`src/rtl/alu_pkg.sv`:
```
// Shared ALU definitions: operation codes driven on ctl and the driver FSM state type.
package alu_pkg;

    typedef enum logic [2:0] {
        ALU_OP_ZERO = 3'd0,
        ALU_OP_ONE  = 3'd1,
        ALU_OP_A    = 3'd2,
        ALU_OP_B    = 3'd3,
        ALU_OP_ADD  = 3'd4,
        ALU_OP_SUB  = 3'd5,
        ALU_OP_AND  = 3'd6,
        ALU_OP_OR   = 3'd7
    } alu_op_t;

    typedef enum logic [1:0] {
        IDLE,
        WAIT,
        ISSUE,
        RESULT
    } drv_state_t;

endpackage

```
`src/rtl/alu_driver.sv`:
```
// ALU front end: holds one command until the frame tick, issues it for one cycle, holds the result.
// Optional flags_o output ({neg,zero} of C) is enabled by defining ALU_DRIVER_FLAGS_EN.
module alu_driver
    import alu_pkg::*;
#(
    parameter int unsigned WIDTH = 8
) (
    input  logic                 clk_i,
    input  logic                 rst_n_i,
    input  logic                 tick_i,
    input  logic                 cmd_valid_i,
    output logic                 cmd_ready_o,
    input  logic [2:0]           cmd_op_i,
    input  logic                 cmd_chain_i,
    input  logic [WIDTH-1:0]     cmd_a_i,
    input  logic [WIDTH-1:0]     cmd_b_i,
    output logic                 en_o,
    output logic [2:0]           ctl_o,
    output logic [2*WIDTH-1:0]   AB_o,
    input  logic [2*WIDTH-1:0]   BC_i,
    output logic                 res_valid_o,
    input  logic                 res_ready_i,
    output logic [WIDTH-1:0]     res_b_o,
`ifdef ALU_DRIVER_FLAGS_EN
    output logic [WIDTH-1:0]     res_c_o,
    output logic [1:0]           flags_o
`else
    output logic [WIDTH-1:0]     res_c_o
`endif
);

    drv_state_t           state_q, state_d;
    alu_op_t              op_q, op_d;
    logic [2*WIDTH-1:0]   ab_q, ab_d;
    logic [2*WIDTH-1:0]   hist_q, hist_d;
    logic [WIDTH-1:0]     res_b_q, res_b_d;
    logic [WIDTH-1:0]     res_c_q, res_c_d;

    always_ff @(posedge clk_i) begin
        if (!rst_n_i) begin
            state_q <= IDLE;
            op_q    <= ALU_OP_ZERO;
            ab_q    <= '0;
            hist_q  <= '0;
            res_b_q <= '0;
            res_c_q <= '0;
        end else begin
            state_q <= state_d;
            op_q    <= op_d;
            ab_q    <= ab_d;
            hist_q  <= hist_d;
            res_b_q <= res_b_d;
            res_c_q <= res_c_d;
        end
    end

    always_comb begin
        state_d     = state_q;
        op_d        = op_q;
        ab_d        = ab_q;
        hist_d      = hist_q;
        res_b_d     = res_b_q;
        res_c_d     = res_c_q;
        cmd_ready_o = 1'b0;
        en_o        = 1'b0;
        ctl_o       = '0;
        AB_o        = '0;
        res_valid_o = 1'b0;

        case (state_q)
            IDLE: begin
                cmd_ready_o = 1'b1;
                if (cmd_valid_i) begin
                    op_d    = alu_op_t'(cmd_op_i);
                    ab_d    = cmd_chain_i ? hist_q : {cmd_a_i, cmd_b_i};
                    state_d = WAIT;
                end
            end
            // A tick coincident with the accept is seen only from IDLE, so it never issues.
            WAIT: begin
                if (tick_i) begin
                    state_d = ISSUE;
                end
            end
            ISSUE: begin
                en_o    = 1'b1;
                ctl_o   = op_q;
                AB_o    = ab_q;
                res_b_d = BC_i[2*WIDTH-1:WIDTH];
                res_c_d = BC_i[WIDTH-1:0];
                hist_d  = BC_i;
                state_d = RESULT;
            end
            RESULT: begin
                res_valid_o = 1'b1;
                if (res_ready_i) begin
                    state_d = IDLE;
                end
            end
            default: begin
                state_d = IDLE;
            end
        endcase
    end

    assign res_b_o = res_b_q;
    assign res_c_o = res_c_q;

`ifdef ALU_DRIVER_FLAGS_EN
    logic [1:0] flags_q, flags_d;

    always_ff @(posedge clk_i) begin
        if (!rst_n_i) begin
            flags_q <= '0;
        end else begin
            flags_q <= flags_d;
        end
    end

    always_comb begin
        flags_d = flags_q;
        if (state_q == ISSUE) begin
            flags_d = {BC_i[WIDTH-1], ~|BC_i[WIDTH-1:0]};
        end
    end

    assign flags_o = flags_q;
`endif

endmodule

```
`config.mk`:
```
export PLATFORM = ihp-sg13g2
export DESIGN_NAME = alu_driver
export DESIGN_NICKNAME = d
export VERILOG_FILES = /design/src/rtl/alu_pkg.sv /design/src/rtl/alu_driver.sv
export SDC_FILE = /design/constraint.sdc
export NUM_CORES = 1
export LEC_CHECK = 0
export ABC_CLOCK_PERIOD_IN_PS = 800
export BUFFER_PORTS_ARGS = -buffer_cell sg13g2_buf_2
export CORE_MARGIN = 25
export CORE_UTILIZATION = 47
export CTS_CLUSTER_DIAMETER = 30
export DETAILED_ROUTE_END_ITERATION = 6
export GPL_TIMING_DRIVEN = 0
export PLACE_DENSITY = 0.78
export SYNTH_ARGS = -nofsm -noshare
export SYNTH_HDL_FRONTEND = slang
export SYNTH_SLANG_ARGS = --single-unit
```
`constraint.sdc`:
```
create_clock -name clk_i -period 0.8 [get_ports clk_i]
set_input_delay 0.04 -clock clk_i [delete_from_list [all_inputs] [get_ports clk_i]]
set_output_delay 0.04 -clock clk_i [all_outputs]
set_load 0.01 [all_outputs]
```
`ihp-sg13g2_excerpts/config.mk`:
```
# From ihp-sg13g2/config.mk (excerpt)
# A value set with ?= is a default, which the design's own settings replace.
export DONT_USE_CELLS += \
sg13g2_lgcp_1 \
sg13g2_sighold \
sg13g2_slgcp_1 \
sg13g2_dfrbp_2
export CORE_MARGIN ?= 17.5
export PLACE_DENSITY ?= 0.65
export MIN_ROUTING_LAYER    ?= Metal2
export MAX_ROUTING_LAYER    ?= Metal5
```
`ihp-sg13g2_excerpts/tech.lef`:
```
# From ihp-sg13g2/lef/sg13g2_tech.lef (excerpt)
LAYER Metal1
  TYPE ROUTING ;
  DIRECTION HORIZONTAL ;
  PITCH 0.42 ;
  WIDTH 0.16 ;
END Metal1
LAYER Metal2
  TYPE ROUTING ;
  DIRECTION VERTICAL ;
  PITCH 0.48 ;
  WIDTH 0.20 ;
END Metal2
LAYER Metal3
  TYPE ROUTING ;
  DIRECTION HORIZONTAL ;
  PITCH 0.42 ;
  WIDTH 0.20 ;
END Metal3
LAYER Metal4
  TYPE ROUTING ;
  DIRECTION VERTICAL ;
  PITCH 0.48 ;
  WIDTH 0.20 ;
END Metal4
LAYER Metal5
  TYPE ROUTING ;
  DIRECTION HORIZONTAL ;
  PITCH 0.42 ;
  WIDTH 0.20 ;
END Metal5
# From ihp-sg13g2/lef/sg13g2_stdcell.lef (excerpt)
SITE CoreSite
  CLASS CORE ;
  SIZE 0.48 BY 3.78 ;
END CoreSite
```
`ihp-sg13g2_excerpts/setRC.tcl`:
```
# From ihp-sg13g2/setRC.tcl (excerpt)
# kohm/um and pF/um, for estimates until the routed wires are extracted.
set_layer_rc -layer Metal2 -resistance 2.53519E-03 -capacitance 1.69121E-04
set_layer_rc -layer Metal3 -resistance 1.54329E-03 -capacitance 1.82832E-04
set_layer_rc -layer Metal4 -resistance 6.31424E-04 -capacitance 1.66454E-04
set_layer_rc -layer Metal5 -resistance 6.84051E-04 -capacitance 8.57431E-05
set_wire_rc -signal -resistance 2.07259E-03 -capacitance 1.73072E-04
set_wire_rc -clock -resistance 2.48603E-03 -capacitance 1.44812E-04
```
`ihp-sg13g2_excerpts/cells.lib`:
```
/* An excerpt, not the whole library; the values are those that the flow read. Cells: for some kinds
   of gate, the type with the most instances after synthesis of run 1. Some cells of the worst setup
   path after synthesis of run 1 are included. Some of that path's arcs have their delay table, with
   only the index points near the path's slews and loads. Of an arc's conditions, only those that
   set its delay on the path are kept. The other tables are samples, cut to their first index
   points. Everything else is left out. */
/* ihp-sg13g2/lib/sg13g2_stdcell_typ_1p20V_25C.lib */
library (sg13g2_stdcell_typ_1p20V_25C) {
  delay_model : table_lookup;
  capacitive_load_unit (1,pf);
  leakage_power_unit : "1pW";
  time_unit : "1ns";
  voltage_unit : "1V";
  nom_temperature : 25;
  nom_voltage : 1.2;
  operating_conditions (sg13g2_stdcell_typ_1p20V_25C) {
    process : 1;
    temperature : 25;
    voltage : 1.2;
  }
  lu_table_template (TIMING_DELAY_7x7ds1) {
    variable_1 : input_net_transition;
    variable_2 : total_output_net_capacitance;
  }
  power_lut_template (passive_POWER_7x1ds1) {
    variable_1 : input_transition_time;
  }
  cell (sg13g2_a21o_1) {
    area : 12.7008;
    cell_leakage_power : 158.296;
    pin (X) {
      direction : "output";
      function : "((A1*A2)+B1)";
      timing () {
        related_pin : "A2";
        timing_sense : positive_unate;
        timing_type : combinational;
        when : "!B1";
        cell_rise (TIMING_DELAY_7x7ds1) {
          index_1 ("0.0186, 0.0966");
          index_2 ("0.001, 0.0234");
          values ( \
            "0.0846909, 0.155278", \
            "0.117911, 0.188922" \
          );
        }
      }
    }
    pin (A1) {
      direction : "input";
      capacitance : 0.00271758;
      rise_capacitance : 0.00270998;
      fall_capacitance : 0.00272519;
    }
    pin (A2) {
      direction : "input";
      capacitance : 0.00280734;
      rise_capacitance : 0.00285139;
      fall_capacitance : 0.00276328;
    }
    pin (B1) {
      direction : "input";
      capacitance : 0.00263163;
      rise_capacitance : 0.00269596;
      fall_capacitance : 0.00256731;
    }
  }
  cell (sg13g2_and2_1) {
    area : 9.072;
    cell_leakage_power : 137.61;
    pin (X) {
      direction : "output";
      function : "(A*B)";
    }
    pin (A) {
      direction : "input";
      capacitance : 0.00254256;
      rise_capacitance : 0.00254437;
      fall_capacitance : 0.00254074;
    }
    pin (B) {
      direction : "input";
      capacitance : 0.00253612;
      rise_capacitance : 0.0025895;
      fall_capacitance : 0.00248274;
    }
  }
  cell (sg13g2_and3_1) {
    area : 12.7008;
    pin (X) {
      direction : "output";
      function : "(A*B*C)";
      timing () {
        related_pin : "B";
        timing_sense : positive_unate;
        timing_type : combinational;
        cell_rise (TIMING_DELAY_7x7ds1) {
          index_1 ("0.0186, 0.0966");
          index_2 ("0.001, 0.0234, 0.039");
          values ( \
            "0.0991048, 0.174572, 0.218677", \
            "0.129781, 0.205969, 0.250111" \
          );
        }
      }
    }
    pin (A) {
      direction : "input";
      capacitance : 0.00253572;
      rise_capacitance : 0.0025286;
      fall_capacitance : 0.00254283;
    }
    pin (B) {
      direction : "input";
      capacitance : 0.00251441;
      rise_capacitance : 0.00255653;
      fall_capacitance : 0.00247229;
    }
    pin (C) {
      direction : "input";
      capacitance : 0.00252248;
      rise_capacitance : 0.00257661;
      fall_capacitance : 0.00246835;
    }
  }
  cell (sg13g2_dfrbpq_1) {
    area : 48.9888;
    cell_leakage_power : 510.516;
    pin (Q) {
      direction : "output";
      function : "IQ";
      timing () {
        related_pin : "CLK";
        timing_sense : non_unate;
        timing_type : rising_edge;
        cell_fall (TIMING_DELAY_7x7ds1) {
          index_1 ("0.0186, 0.0966, 0.174");
          index_2 ("0.001, 0.0234");
          values ( \
            "0.154285, 0.209118", \
            "0.191894, 0.246853", \
            "0.217177, 0.272107" \
          );
        }
      }
    }
    pin (CLK) {
      direction : "input";
      capacitance : 0.00276968;
      rise_capacitance : 0.00296935;
      fall_capacitance : 0.00253673;
      internal_power () {
        rise_power (passive_POWER_7x1ds1) {
          index_1 ("0.0186, 0.0966, 0.174");
          values ( \
            "0.0110468, 0.0106605, 0.0106869" \
          );
        }
      }
    }
    pin (D) {
      direction : "input";
      capacitance : 0.00141962;
      rise_capacitance : 0.00140953;
      fall_capacitance : 0.00142972;
    }
    pin (RESET_B) {
      direction : "input";
      capacitance : 0.00508666;
      rise_capacitance : 0.00509659;
      fall_capacitance : 0.00507838;
    }
    ff (IQ,IQN) {
      clear : "RESET_B'";
      clocked_on : "CLK";
      next_state : "D";
    }
  }
  cell (sg13g2_nand2_1) {
    area : 7.2576;
    cell_leakage_power : 81.2456;
    pin (Y) {
      direction : "output";
      function : "!(A*B)";
    }
    pin (A) {
      direction : "input";
      capacitance : 0.00288593;
      rise_capacitance : 0.00292764;
      fall_capacitance : 0.00284422;
    }
    pin (B) {
      direction : "input";
      capacitance : 0.00297812;
      rise_capacitance : 0.00309603;
      fall_capacitance : 0.0028602;
    }
  }
  cell (sg13g2_nor2_2) {
    area : 10.8864;
    pin (Y) {
      direction : "output";
      function : "!(A+B)";
      timing () {
        related_pin : "B";
        timing_sense : negative_unate;
        timing_type : combinational;
        cell_rise (TIMING_DELAY_7x7ds1) {
          index_1 ("0.0186, 0.0966, 0.174");
          index_2 ("0.001, 0.0234, 0.039");
          values ( \
            "0.0310609, 0.0993172, 0.144975", \
            "0.0515849, 0.133242, 0.179925", \
            "0.062146, 0.161613, 0.212425" \
          );
        }
      }
    }
    pin (A) {
      direction : "input";
      capacitance : 0.00580332;
      rise_capacitance : 0.0057576;
      fall_capacitance : 0.00584904;
    }
    pin (B) {
      direction : "input";
      capacitance : 0.00560432;
      rise_capacitance : 0.00575112;
      fall_capacitance : 0.00545751;
    }
  }
}
```
## Use of the excerpt's cells after synthesis of run 1

Instances and area:

| cell type | number | area of all instances (µm²) |
|---|---|---|
| dfrbpq_1 | 37 | 1812.6 |
| nand2_1 | 36 | 261.3 |
| and2_1 | 21 | 190.5 |
| a21o_1 | 16 | 203.2 |
| and3_1 | 16 | 203.2 |
| nor2_2 | 1 | 10.9 |
| types not in the excerpt (14) | 98 | 1141.3 |
| total | 225 | 3822.9 |

## Cell delays on the worst setup path before layout of run 1

OpenSTA, ideal clock, no wires.

- Path kind: register to register
- Launch clock arrival: 0.0000 ns

Arc by arc:

| cell type | timing arc | transitions | input transition (ns) | fanout | load capacitance (pF) | arc delay (ns) |
|---|---|---|---|---|---|---|
| dfrbpq_1 | CLK->Q | rise->fall | 0.0000 | 5 | 0.0196 | 0.1908 |
| nor2_2 | B->Y | fall->rise | 0.0678 | 1 | 0.0087 | 0.0704 |
| buf_8 | A->X | rise->rise | 0.0618 | 10 | 0.0547 | 0.0980 |
| buf_16 | A->X | rise->rise | 0.0420 | 10 | 0.0282 | 0.0727 |
| a21o_1 | A2->X | rise->rise | 0.0221 | 1 | 0.0026 | 0.0911 |
| and3_1 | B->X | rise->rise | 0.0269 | 1 | 0.0014 | 0.1037 |

- Arrival time: 0.6267 ns
- Required time: 0.6823 ns
- Path slack: 0.0556 ns

==> results of run 1 <==
## cells by family after synthesis
logic type | after synthesis | share of synthesized area, %
AND/OR/NAND/NOR | 126 | 30.8
AO/OA/AOI/OAI | 38 | 10.8
flip-flops | 37 | 47.4
buffers and inverters | 23 | 10.8
other | 1 | 0.190
## flip-flops by register name, indices dropped and copies added (netlist names)
signal   cells
op_q         3
state_q      2
ab_q        16
hist_q      16
## how the worst max path moves through the flow
stage | startpoint | to | cells after the start
2_1_floorplan | state_q[0] | ab_q[11] | 5
3_3_place_gp | state_q[0] | ab_q[1] | 5
3_5_place_dp | state_q[0] | ab_q[0] | 7
4_1_cts | state_q[1] | AB_o[9] | 6
5_1_grt | state_q[1] | AB_o[4] | 6
6_report | state_q[1] | ab_q[0] | 7
## layer usage
| layer | vias to the layer above | wire [µm] |
|---|---|---|
| Metal5 | - | 21 |
| Metal4 | 2 | 266 |
| Metal3 | 47 | 3870 |
| Metal2 | 916 | 6010 |
| Metal1 | 1108 | - |
## cells in the mapped netlist (all sizes together)
library cell / instances / area (µm²)
a21o: 16 / 203
a21oi: 16 / 145
a221oi: 2 / 29.0
and2: 21 / 191
and3: 16 / 203
buf: 21 / 401
dfrbpq: 37 / 1810
inv: 2 / 12.7
nand2: 36 / 261
nand2b: 32 / 290
nand4: 19 / 207
nor2: 1 / 10.9
nor2b: 1 / 12.7
o21ai: 4 / 36.3
tiehi: 1 / 7.26
## what timing repair did
item,in CTS,in global routing
pin swaps,32,11
gates resized for setup,47,14
hold endpoints to repair,19,1
endpoints found under the setup margin,55,57
setup buffers,7,6
hold buffers,19,1
## tightest hold or removal path, cell delays in order
cell and delay, ps:
buf_4 70, nand4_1 50, o21ai_1 50
## per-stage QoR
step	instance area [µm²]	TNS, ps	instances	utilization, %	power (µW)
3_3_place_gp	4770	-272	337	61.5	3350
6_report	5930	-8080	400	76.4	4520
5_1_grt	5930	-11380	400	76.4	4710
3_5_place_dp	4920	-13030	357	63.4	3400
4_1_cts	5810	-6400	394	74.8	4500
2_1_floorplan	4080	0	261	-	3160
## where the power goes
part | internal (µW) | switching [µW] | total, µW
clock network | 423 | 418 | 841
registers | 2660 | 46.0 | 2710
logic | 615 | 356 | 972
total | 3700 | 820 | 4520
## area by class of cell
| class | instances | area (µm²) | share of cell area [%] |
|---|---|---|---|
| Timing Repair Buffer | 129 | 1640 | 27.6 |
| Inverter | 2 | 12.7 | 0.214 |
| Clock buffer | 9 | 131 | 2.20 |
| Sequential cell | 37 | 1820 | 30.6 |
| Multi-Input combinational cell | 164 | 1630 | 27.5 |
| Clock inverter | 3 | 16.3 | 0.275 |
| Tie cell | 37 | 269 | 4.53 |
| Buffer | 19 | 421 | 7.09 |
==> run summary, run 1 <==
The worst pin sits at a relative slew slack of 90.4%. The worst hold path was traced through 3 stages. Broken down by cell family, the worst path's largest delay share belongs to simple AND/OR/NAND/NOR gates. The worst hold path terminates at op_q[2].

Maximum single-stage delay on the critical path: 190 ps. The number of buffer and inverter instances along the worst setup path was 4. The run gives 0 as the number of max-fanout violations in the final report. Buffers inserted during clock tree synthesis total 9. The tools report the element type at the critical path end as a flip-flop. The worst hold path begins at rst_n_i. For this design, the slowest cell found on the critical path is dfrbpq_2. The floorplan step set the die width to 140 µm. The relative area change from synthesis to final layout works out to 55.2%.

In this run the worst path has a maximum fanout of 7. After floorplanning, the core was sized to cover 7760 µm². The data arrival time at the worst-slack endpoint is 1090 ps, and the placer congestion estimate is 0.518.

The flow ran to the end, but the final reports show violations. The ratio of total power to cell area was 762 nW/µm². The capture point of the worst reg-to-reg path is ab_q[0]. In this run the mean area of a mapped cell was 17.0 µm². The global routing stage identified its most utilized layer as Metal2. The total die area is 19700 µm², and the count of max-cap constraint violations is 0. The initialized floorplan defines 23 standard-cell rows.

The logs give 31.3 ps for the final worst hold slack and 7.82 mm for the sum of net half-perimeters after detailed placement. The logs give 440 for the number of nets in the layout and 4 for the first-pass iteration count of the detailed router. The checks that failed: negative setup slack. For this block, the initial DRC count from the detailed router was 129. Sequential elements use 47.4% of the synthesized area. The number of port buffers came out at 76. The fraction of layout cells with a size suffix above 1 was 34.0%.

For the worst flop-to-flop path, the logic depth is 7. The residual antenna-violating net count after detailed routing was 0. The tools report the startpoint type of the worst setup path as a flip-flop. The first-pass GRT wire length is 15.2 mm, and the insertion delay to the later sink of the worst-skew pair is 220 ps. For this run, the total global-route usage over all layers was measured as 7.31%. Clock skew on the completed layout was measured at 5.21 ps. The library cell used most frequently in the layout, excluding fill and tap cells, is buf_2. For the effective utilization at floorplan, the log shows 49.3%. The setup slack of the most critical reg-to-reg path was -190 ps; the minimum clock period was 985 ps.

Clock-pin slew reported for the worst setup and hold paths after clock tree synthesis: 40 ps. The initial antenna violation count was 0; the number of filler instances in the final layout was 330. The post-route clock period utilization was 123%. In the layout the commonest cells are 83 x buf_2, 37 x tiehi, 35 x dfrbpq_1. TritonCTS built the clock tree. Setup repair after global routing could not meet its margin everywhere. The count of endpoints failing hold in the final timing report was 0. Count of yosys warnings during synthesis: 1. Maximum root-to-sink buffer count: 2. The logs give 0 for the number of slew-limit violations in the final report and 1.01 GHz for the upper clock frequency limit.

Entering global routing, the biggest net connects 9 pins. The logs give 37 for the total clock sinks and -185 ps for the setup slack of the critical path after layout. Global routing used 9.68% of the available Metal3 tracks.

The wire length per cell after detailed routing is 25.4 µm. The count of inserted antenna diode cells came out at 0. After technology mapping, the gate count stands at 225. The library cell appearing most often on the critical path was buf_16. The routed layout has 2073 vias.

The synthesized netlist occupies a cell area of 3820 µm². The H-tree was split into 3 levels. After detailed routing, the total wire length is 10.2 mm. The Metal4 layer usage reported by global route is 0%. The static leakage power is 0.172 µW, and the final number of setup-violating endpoints is 56. I/O pin count: 79.

Walking the worst path, the cells encountered are buf_2 > nor2_2 > buf_8 > buf_16 > buf_16 > nand4_1 > and3_1. Number of global-route vias before repair: 2103. The transition at the pin with the smallest max-transition slack is 242 ps. Tap insertion was completed with 0 tapcells. In this run, synthesis produced a sequential element count of 37. In this run the clock root is driven by a buf_4.

The global routing usage on Metal2 is 20.9%. The via-per-instance ratio came out at 5.18. After global routing the overflow that remains totals 0. The critical register-to-register path startpoint was state_q[1].

The DRC violations left came out at 0. Data required time of the worst path: 910 ps. The category of the most critical setup path is reg -> reg.

The floorplan step set the die height to 140 µm. The tightest min-delay check is of the in -> reg type. The logs give 7550 µV for the maximum vdd drop and -518 ps for the worst slack at placement.

In this run, distinct cell masters in the synthesized netlist total 20.
Note: power is estimated with default switching activity, not from simulation.
==> inputs of run 2 (changes only) <==
Settings changed: ABC_CLOCK_PERIOD_IN_PS 800 to unset, CORE_MARGIN 25 to unset, PLACE_DENSITY 0.78 to unset, PLACE_DENSITY_LB_ADDON set to 0.1.
==> run 2 against run 1 <==
The run still ends with negative setup slack unresolved. Clock skew shrank 0.71 ps. Fmax rose by 0.45%. Flip-flop and latch count did not move. Largest cell class unchanged. Via count shrank 1.6%. Die area is 20% lower. Routed wire length is 7.6% lower. Core utilization up 2.5 points. Power is 3.0% higher. Count of clock-buffer cells in the layout is the same. Clock power is 2% higher.
==> run summary, run 2 (synthesis gave the netlist of run 1 again) <==
The sum of net half-perimeters after detailed placement came out at 7.03 mm (was 7.82 mm). Path class of the lowest-slack min-delay path: in -> reg (unchanged). The fraction of layout cells with a size suffix above 1 was 35.3% (was 34.0%).

The element type at the critical path end is an output port (was a flip-flop). The number of tap cells added at floorplan was 0 (unchanged). Master cell of the clock root buffer: buf_4 (unchanged). The run gives 0 (unchanged) as the DRC violations left. Commonest cells after routing, fill and taps aside: 79 x buf_2, 37 x tiehi, 35 x dfrbpq_1 (was 83 x buf_2, 37 x tiehi, 35 x dfrbpq_1). Startpoint type of the worst setup path: a flip-flop (unchanged). Total via count in the routed design: 2040 (was 2073). Cells along the critical path: nor2b_2 > buf_8 > buf_8 > buf_16 > and2_1 > buf_2 (was buf_2 > nor2_2 > buf_8 > buf_16 > buf_16 > nand4_1 > and3_1). The setup slack of the most critical reg-to-reg path came out at -160 ps (was -190 ps). The category of the most critical setup path was reg -> out (was reg -> reg). The post-route clock period utilization is 123% (about the same), and the final global-route overflow total is 0 (unchanged). The clock-pin slew reported for the worst setup and hold paths after clock tree synthesis is 40 ps (about the same). The cell with the largest stage delay on the worst path was dfrbpq_2 (unchanged). The placer congestion estimate was 0.512 (was 0.518).

Vertical extent of the die: 125 µm (was 140 µm). The routed length on Metal2 is 5.51 mm (was 6.01 mm). The setup clock skew after layout was 4.50 ps (was 5.21 ps); the minimum clock period was 981 ps (was 985 ps). The tools report the endpoint with the worst hold slack as op_q[1] (was op_q[2]). The final number of setup-violating endpoints was 56 (unchanged). The worst-path maximum fanout is 8 (was 7), and the count of max-cap constraint violations is 0 (unchanged).

Setup repair after global routing could not meet its margin everywhere. For the static leakage power, the log shows 0.167 µW (was 0.172 µW). The via-per-instance ratio is 5.10 (was 5.18). The tools report the effective utilization at floorplan as 49.0% (was 49.3%). The count of endpoints failing hold in the final timing report was 0 (unchanged). The final worst hold slack is 7.18 ps (was 31.3 ps), and the area of the placeable core is 7800 µm² (was 7760 µm²). The cell count of the worst reg-to-reg path works out to 8 (was 7). The library cell appearing most often on the critical path is buf_8 (was buf_16). The family with the most delay on the worst path is buffers and inverters (was simple AND/OR/NAND/NOR gates). The residual antenna-violating net count after detailed routing is 0 (unchanged), and the data required time of the worst path is 760 ps (was 910 ps). The tools report the routed length on Metal4 as 109 µm (was 266 µm). The logs give 0 (unchanged) for the number of slew-limit violations in the final report and 15700 µm² (was 19700 µm²) for the total die area. The ratio of total power to cell area works out to 757 nW/µm² (was 762 nW/µm²). The post-route total power was 4660 µW (was 4520 µW); the total clock sinks was 37 (unchanged). The logs give 3.77 mm (was 3.87 mm) for the Metal3 wirelength from detailed routing and 9 (unchanged) for the total clock buffers created by CTS.

The capture point of the worst reg-to-reg path is ab_q[6] (was ab_q[0]). The wire length per cell after detailed routing was 23.5 µm (was 25.4 µm); the number of design-rule violations left by the first detailed-router iteration was 97 (was 129). The depth of the worst hold-timing path is 3 (unchanged). Failing checks: negative setup slack (unchanged). The run finished, with violations left.

The run gives 0 (unchanged) as the initial antenna violation count. The tools report the first-pass iteration count of the detailed router as 4 (unchanged). The number of port buffers is 76 (unchanged), and the count of inserted antenna diode cells is 0 (unchanged). The maximum vdd drop came out at 11000 µV (was 7550 µV). The maximum number of pins on one net before global-route repair was 9 (unchanged); the maximum root-to-sink buffer count was 2 (unchanged). The relative max-transition margin is 90.8% (was 90.4%).

Most common cell after layout, fill and taps aside: buf_2 (unchanged). Top routing layer in use: Metal4 (was Metal5). TritonCTS built the clock tree. The tools report the startpoint of the most critical hold path as cmd_op_i[1] (was rst_n_i). The number of nets in the layout is 440 (unchanged), and the placement row count is 23 (unchanged). The tools report the H-tree depth as 3 (unchanged). The number of buffer and inverter instances along the worst setup path was 4 (unchanged); the data arrival time at the worst-slack endpoint was 940 ps (was 1090 ps).

The run gives 2175 (was 2103) as the number of global-route vias before repair. The global-route usage over all layers came out at 8.38% (was 7.31%). The floorplan die width is 125 µm (was 140 µm), and the I/O pin count is 79 (unchanged). The tools report the first-pass GRT wire length as 14.3 mm (was 15.2 mm). Maximum single-stage delay on the critical path: 190 ps (about the same). The transition at the pin with the smallest max-transition slack came out at 232 ps (was 242 ps). The critical register-to-register path startpoint was state_q[1] (unchanged). The final wirelength is 9.39 mm (was 10.2 mm), and the upper clock frequency limit is 1.02 GHz (was 1.01 GHz). The run gives 0 (unchanged) as the number of max-fanout violations in the final report. Biggest regs: ab_q: 16 flops, hist_q: 16 flops, op_q: 3 flops (unchanged). Setup slack of the critical path after layout: -181 ps (was -185 ps). The relative area change from synthesis to final layout came out at 61.0% (was 55.2%). The tools report the insertion delay to the later sink of the worst-skew pair as 220 ps (about the same).
run 2: changes by cell type in the layout (fill, tap and decap cells not counted):
cell     previous run  this run
and2_1             19        20
nand2_1            33        29
and2_2              2         1
buf_8              18        14
nand2_2             3         7
buf_16              9        16
buf_2              83        79
a21oi_2             4         7
a21oi_1            12         9
buf_1              16        17
run 2: timing repair:
item / CTS / global route
setup buffers: 8 / 4
cloned: 0 / 0
gates resized for setup: 50 / 18
endpoints found under the setup margin: 53 / 57
pin swaps: 33 / 13
hold buffers: 20 / 0
hold endpoints to repair: 20 / 0
run 2: metrics by stage:
step,TNS [ps],setup WS [ps],utilization [%],area [µm²],cells
after CTS,-6290,-183,76.7,5990,397
after global placement,-314,-50.9,61.2,4770,337
final,-7390,-181,78.9,6160,400
after floorplan,0,55.6,-,4080,261
after global routing,-10230,-239,78.9,6160,400
after detailed placement,-11140,-490,63.0,4920,357
run 2: cell type report:
class                   count  area (µm²)
flip-flops and latches     37        1820
repair buffers            127        1760
multi-input cells         164        1660
fillers                   322        1650
plain buffers              21         490
tie cells                  37         269
clock buffers               9         131
clock inverters             3        16.3
inverters                   2        12.7
run 2: report_power, final:
group          internal, µW  switching (µW)
combinational           719             370
clock                   424             437
sequential             2660            47.0
total                  3810             854
run 2: worst max path at each step:
stage	cells past startpoint	endpoint	slack, ps	from
finish	6	AB_o[3]	-180	state_q[1]
global route	6	AB_o[3]	-240	state_q[1]
CTS	6	AB_o[5]	-180	state_q[1]
detailed placement	7	ab_q[14]	-490	state_q[0]
global placement	5	ab_q[3]	-50	state_q[0]
floorplan	5	ab_q[11]	60	state_q[0]
run 2: per-layer routing:
metal,global-route usage (%),vias up
Metal4,0,0
Metal5,0,-
Metal2,22.7,908
Metal1,-,1109
Metal3,12.1,23
run 2: worst reg2reg max path, delay by kind of cell (launching register included):
| kind | cells | stage delay [ps] |
|---|---|---|
| flip-flops | 1 | 190 |
| AND/OR/NAND/NOR | 2 | 170 |
| AO/OA/AOI/OAI | 1 | 110 |
| buffers and inverters | 5 | 380 |
==> inputs of run 3 (changes only) <==
Clock period 0.8 ns to 0.9 ns, I/O delays scaled along.
==> run 3 against run 2 <==
The run still ends with negative setup slack unresolved. Via count up 2.3%. Clock power fell by 10%. Non-clock buffer count did not move. Sequential share of layout area grew 0.71 points. Core utilization down 1.9 points. Routed wire length up 2.0%. Worst hold slack better by 2.5 ps. Sequential power decreased by 11%. Setup slack improved by 110 ps. Power down 12%.
==> run summary, run 3 (synthesis gave the netlist of run 1 again) <==
The number of port buffers was 76 (unchanged). The first-pass GRT wire length was 13.9 mm (was 14.3 mm); the count of inserted antenna diode cells was 0 (unchanged). The DRC violations left is 0 (unchanged), and the vertical extent of the die is 125 µm (unchanged). The master cell of the clock root buffer was buf_4 (unchanged).

TritonCTS built the clock tree. The clock-pin slew reported for the worst setup and hold paths after clock tree synthesis was 40 ps (about the same); the instance count on the critical path was 6 (unchanged). The tools report the effective utilization at floorplan as 49.0% (unchanged). The worst-path maximum fanout came out at 8 (unchanged). The relative area change from synthesis to final layout works out to 57.2% (was 61.0%). The multi-input combinational cell area is 1620 µm² (was 1660 µm²), and the global-route usage over all layers is 8.25% (was 8.38%).

The run finished, with violations left. Number of design-rule violations left by the first detailed-router iteration: 151 (was 97). Failing checks: negative setup slack (unchanged).

Count of endpoints failing hold in the final timing report: 0 (unchanged). The post-route clock period utilization works out to 108%. The setup slack of the critical path after layout is -74.0 ps (was -181 ps), and the total clock buffers created by CTS is 9 (unchanged).

Transition at the pin with the smallest max-transition slack: 238 ps (was 232 ps). The number of nets in the layout is 440 (unchanged), and the floorplan die width is 125 µm (unchanged). The family with the most delay on the worst path was buffers and inverters (unchanged). Total die area: 15700 µm² (unchanged). The maximum single-stage delay on the critical path came out at 190 ps (about the same). Startpoint type of the worst setup path: a flip-flop (unchanged). The tools report the number of filler instances in the final layout as 338 (was 322).

The fraction of layout cells with a size suffix above 1 was 32.8% (was 35.3%); the number of buffer and inverter instances along the worst setup path was 4 (unchanged). Cells along the critical path: nor2b_2 > buf_8 > buf_16 > buf_16 > and2_1 > buf_2 (was nor2b_2 > buf_8 > buf_8 > buf_16 > and2_1 > buf_2). For the maximum number of pins on one net before global-route repair, the log shows 9 (unchanged). For the final wirelength, the log shows 9.58 mm (was 9.39 mm). Setup repair after global routing could not meet its margin everywhere. The run gives 0.512 (unchanged) as the placer congestion estimate. For the post-route standard cell area excluding fillers, the log shows 6010 µm² (was 6160 µm²).

Total clock sinks: 37 (unchanged). For the residual antenna-violating net count after detailed routing, the log shows 0 (unchanged). The library cell appearing most often on the critical path is buf_16 (was buf_8). The ratio of total power to cell area came out at 682 nW/µm² (was 757 nW/µm²). The critical register-to-register path startpoint is state_q[1] (unchanged).

For the total via count in the routed design, the log shows 2087 (was 2040). The sum of net half-perimeters after detailed placement came out at 7.03 mm (unchanged). The I/O pin count was 79 (unchanged). The minimum clock period came out at 974 ps. The initial antenna violation count came out at 0 (unchanged). The tools report the endpoint of the most critical setup path as AB_o[6] (was AB_o[3]).

Final global-route overflow total: 0 (unchanged). The run gives 9.64 ps (was 7.18 ps) as the final worst hold slack. The path class of the lowest-slack min-delay path was in -> reg (unchanged).

Area of all sequential standard cells: 1820 µm² (unchanged). The run gives 850 ps (was 760 ps) as the data required time of the worst path. The placement row count is 23 (unchanged). Commonest cells after routing, fill and taps aside: 79 x buf_2, 37 x tiehi, 35 x dfrbpq_1 (unchanged). The count of max-cap constraint violations was 0 (unchanged). The first-pass iteration count of the detailed router was 4 (unchanged). Most common cell after layout, fill and taps aside: buf_2 (unchanged). The category of the most critical setup path is reg -> out (unchanged).

The run gives 7800 µm² (unchanged) as the area of the placeable core. The tools report the number of max-fanout violations in the final report as 0 (unchanged). The cell with the largest stage delay on the worst path is dfrbpq_2 (unchanged).

The wire length per cell after detailed routing is 23.9 µm (was 23.5 µm). The logs give 0.171 µW (was 0.167 µW) for the static leakage power and 5.26 ps (was 4.50 ps) for the setup clock skew after layout. The insertion delay to the later sink of the worst-skew pair was 220 ps (about the same); the upper clock frequency limit was 1.03 GHz. The number of global-route vias before repair came out at 2129 (was 2175). The cell count of the worst reg-to-reg path is 8 (unchanged), and the instance area at placement is 4920 µm² (unchanged).

Element type at the critical path end: an output port (unchanged). The via-per-instance ratio was 5.22 (was 5.10); the data arrival time at the worst-slack endpoint was 930 ps (was 940 ps). H-tree depth: 3 (unchanged). The setup slack of the most critical reg-to-reg path is -70 ps (was -160 ps). The worst setup path startpoint is state_q[1] (unchanged). The final number of setup-violating endpoints was 45 (was 56). The logs give 2 (unchanged) for the maximum root-to-sink buffer count and 90.5% (was 90.8%) for the relative max-transition margin. The number of tap cells added at floorplan was 0 (unchanged).

The run gives 9670 µV (was 11000 µV) as the maximum vdd drop. The number of slew-limit violations in the final report was 0 (unchanged). Biggest regs: ab_q: 16 flops, hist_q: 16 flops, op_q: 3 flops (unchanged).

The tools report the capture point of the worst reg-to-reg path as ab_q[6] (unchanged).
-- run 3: cell count changes in the layout (fill, tap and decap cells not counted) --
cell      delta
a21oi_2      -4
buf_8        +3
nand2_1      +4
a21oi_1      +4
buf_16       -4
buf_1        +1
nand2b_2     -1
nand2_2      -4
nand2b_1     +1
-- run 3: worst min path at each step --
stage / from / end / cells after the start
after floorplan: res_ready_i / state_q[0] / 1
after global placement: res_ready_i / state_q[0] / 2
after detailed placement: res_ready_i / state_q[0] / 2
after CTS: BC_i[12] / hist_q[12] / 3
after global routing: BC_i[12] / hist_q[12] / 3
final: BC_i[12] / hist_q[12] / 3
-- run 3: cell type report --
| cell class | instances | area share (%) |
|---|---|---|
| plain buffers | 20 | 7.76 |
| clock buffers | 9 | 2.17 |
| clock inverters | 3 | 0.272 |
| inverters | 2 | 0.211 |
| multi-input cells | 164 | 26.9 |
| flip-flops and latches | 37 | 30.2 |
| tie cells | 37 | 4.47 |
| repair buffers | 128 | 28.0 |
-- run 3: worst register-to-register path: stages, from the launching register on --
cell,delay [ps]
dfrbpq_2,190
buf_1,70
nor2_2,60
buf_8,90
buf_16,80
buf_16,70
buf_16,60
a21o_1,110
and3_1,120
-- run 3: report_power, final --
part | internal, µW | switching (µW)
logic | 594 | 321
registers | 2370 | 42.3
clock network | 377 | 396
-- run 3: timing repair --
action                     CTS  global route
hold endpoints to repair    20             0
gates resized for setup     37            20
hold buffers                20             0
pin swaps                    7            25
setup endpoints to repair   52            50
setup buffers                6             6
-- run 3: metrics by stage --
stage                     utilization (%)  setup TNS (ps)  power [µW]  std cells  worst slack [ps]
final                                77.0           -2300        4100        400             -74.0
after global routing                 77.0           -4810        4240        400              -133
after CTS                            73.4           -1320        3970        395             -87.5
after detailed placement             63.0           -6340        3020        357              -390
after global placement               61.2               0        2980        337              49.1
after floorplan                         -               0        2810        261               156
-- run 3: routing by layer --
metal,GRT usage [%],vias up,share of wire [%],wire (µm)
Metal3,11.7,33,40,3830
Metal5,0,-,0,0
Metal1,-,1108,-,-
Metal4,0,0,1.8,175
Metal2,22.7,946,58,5580
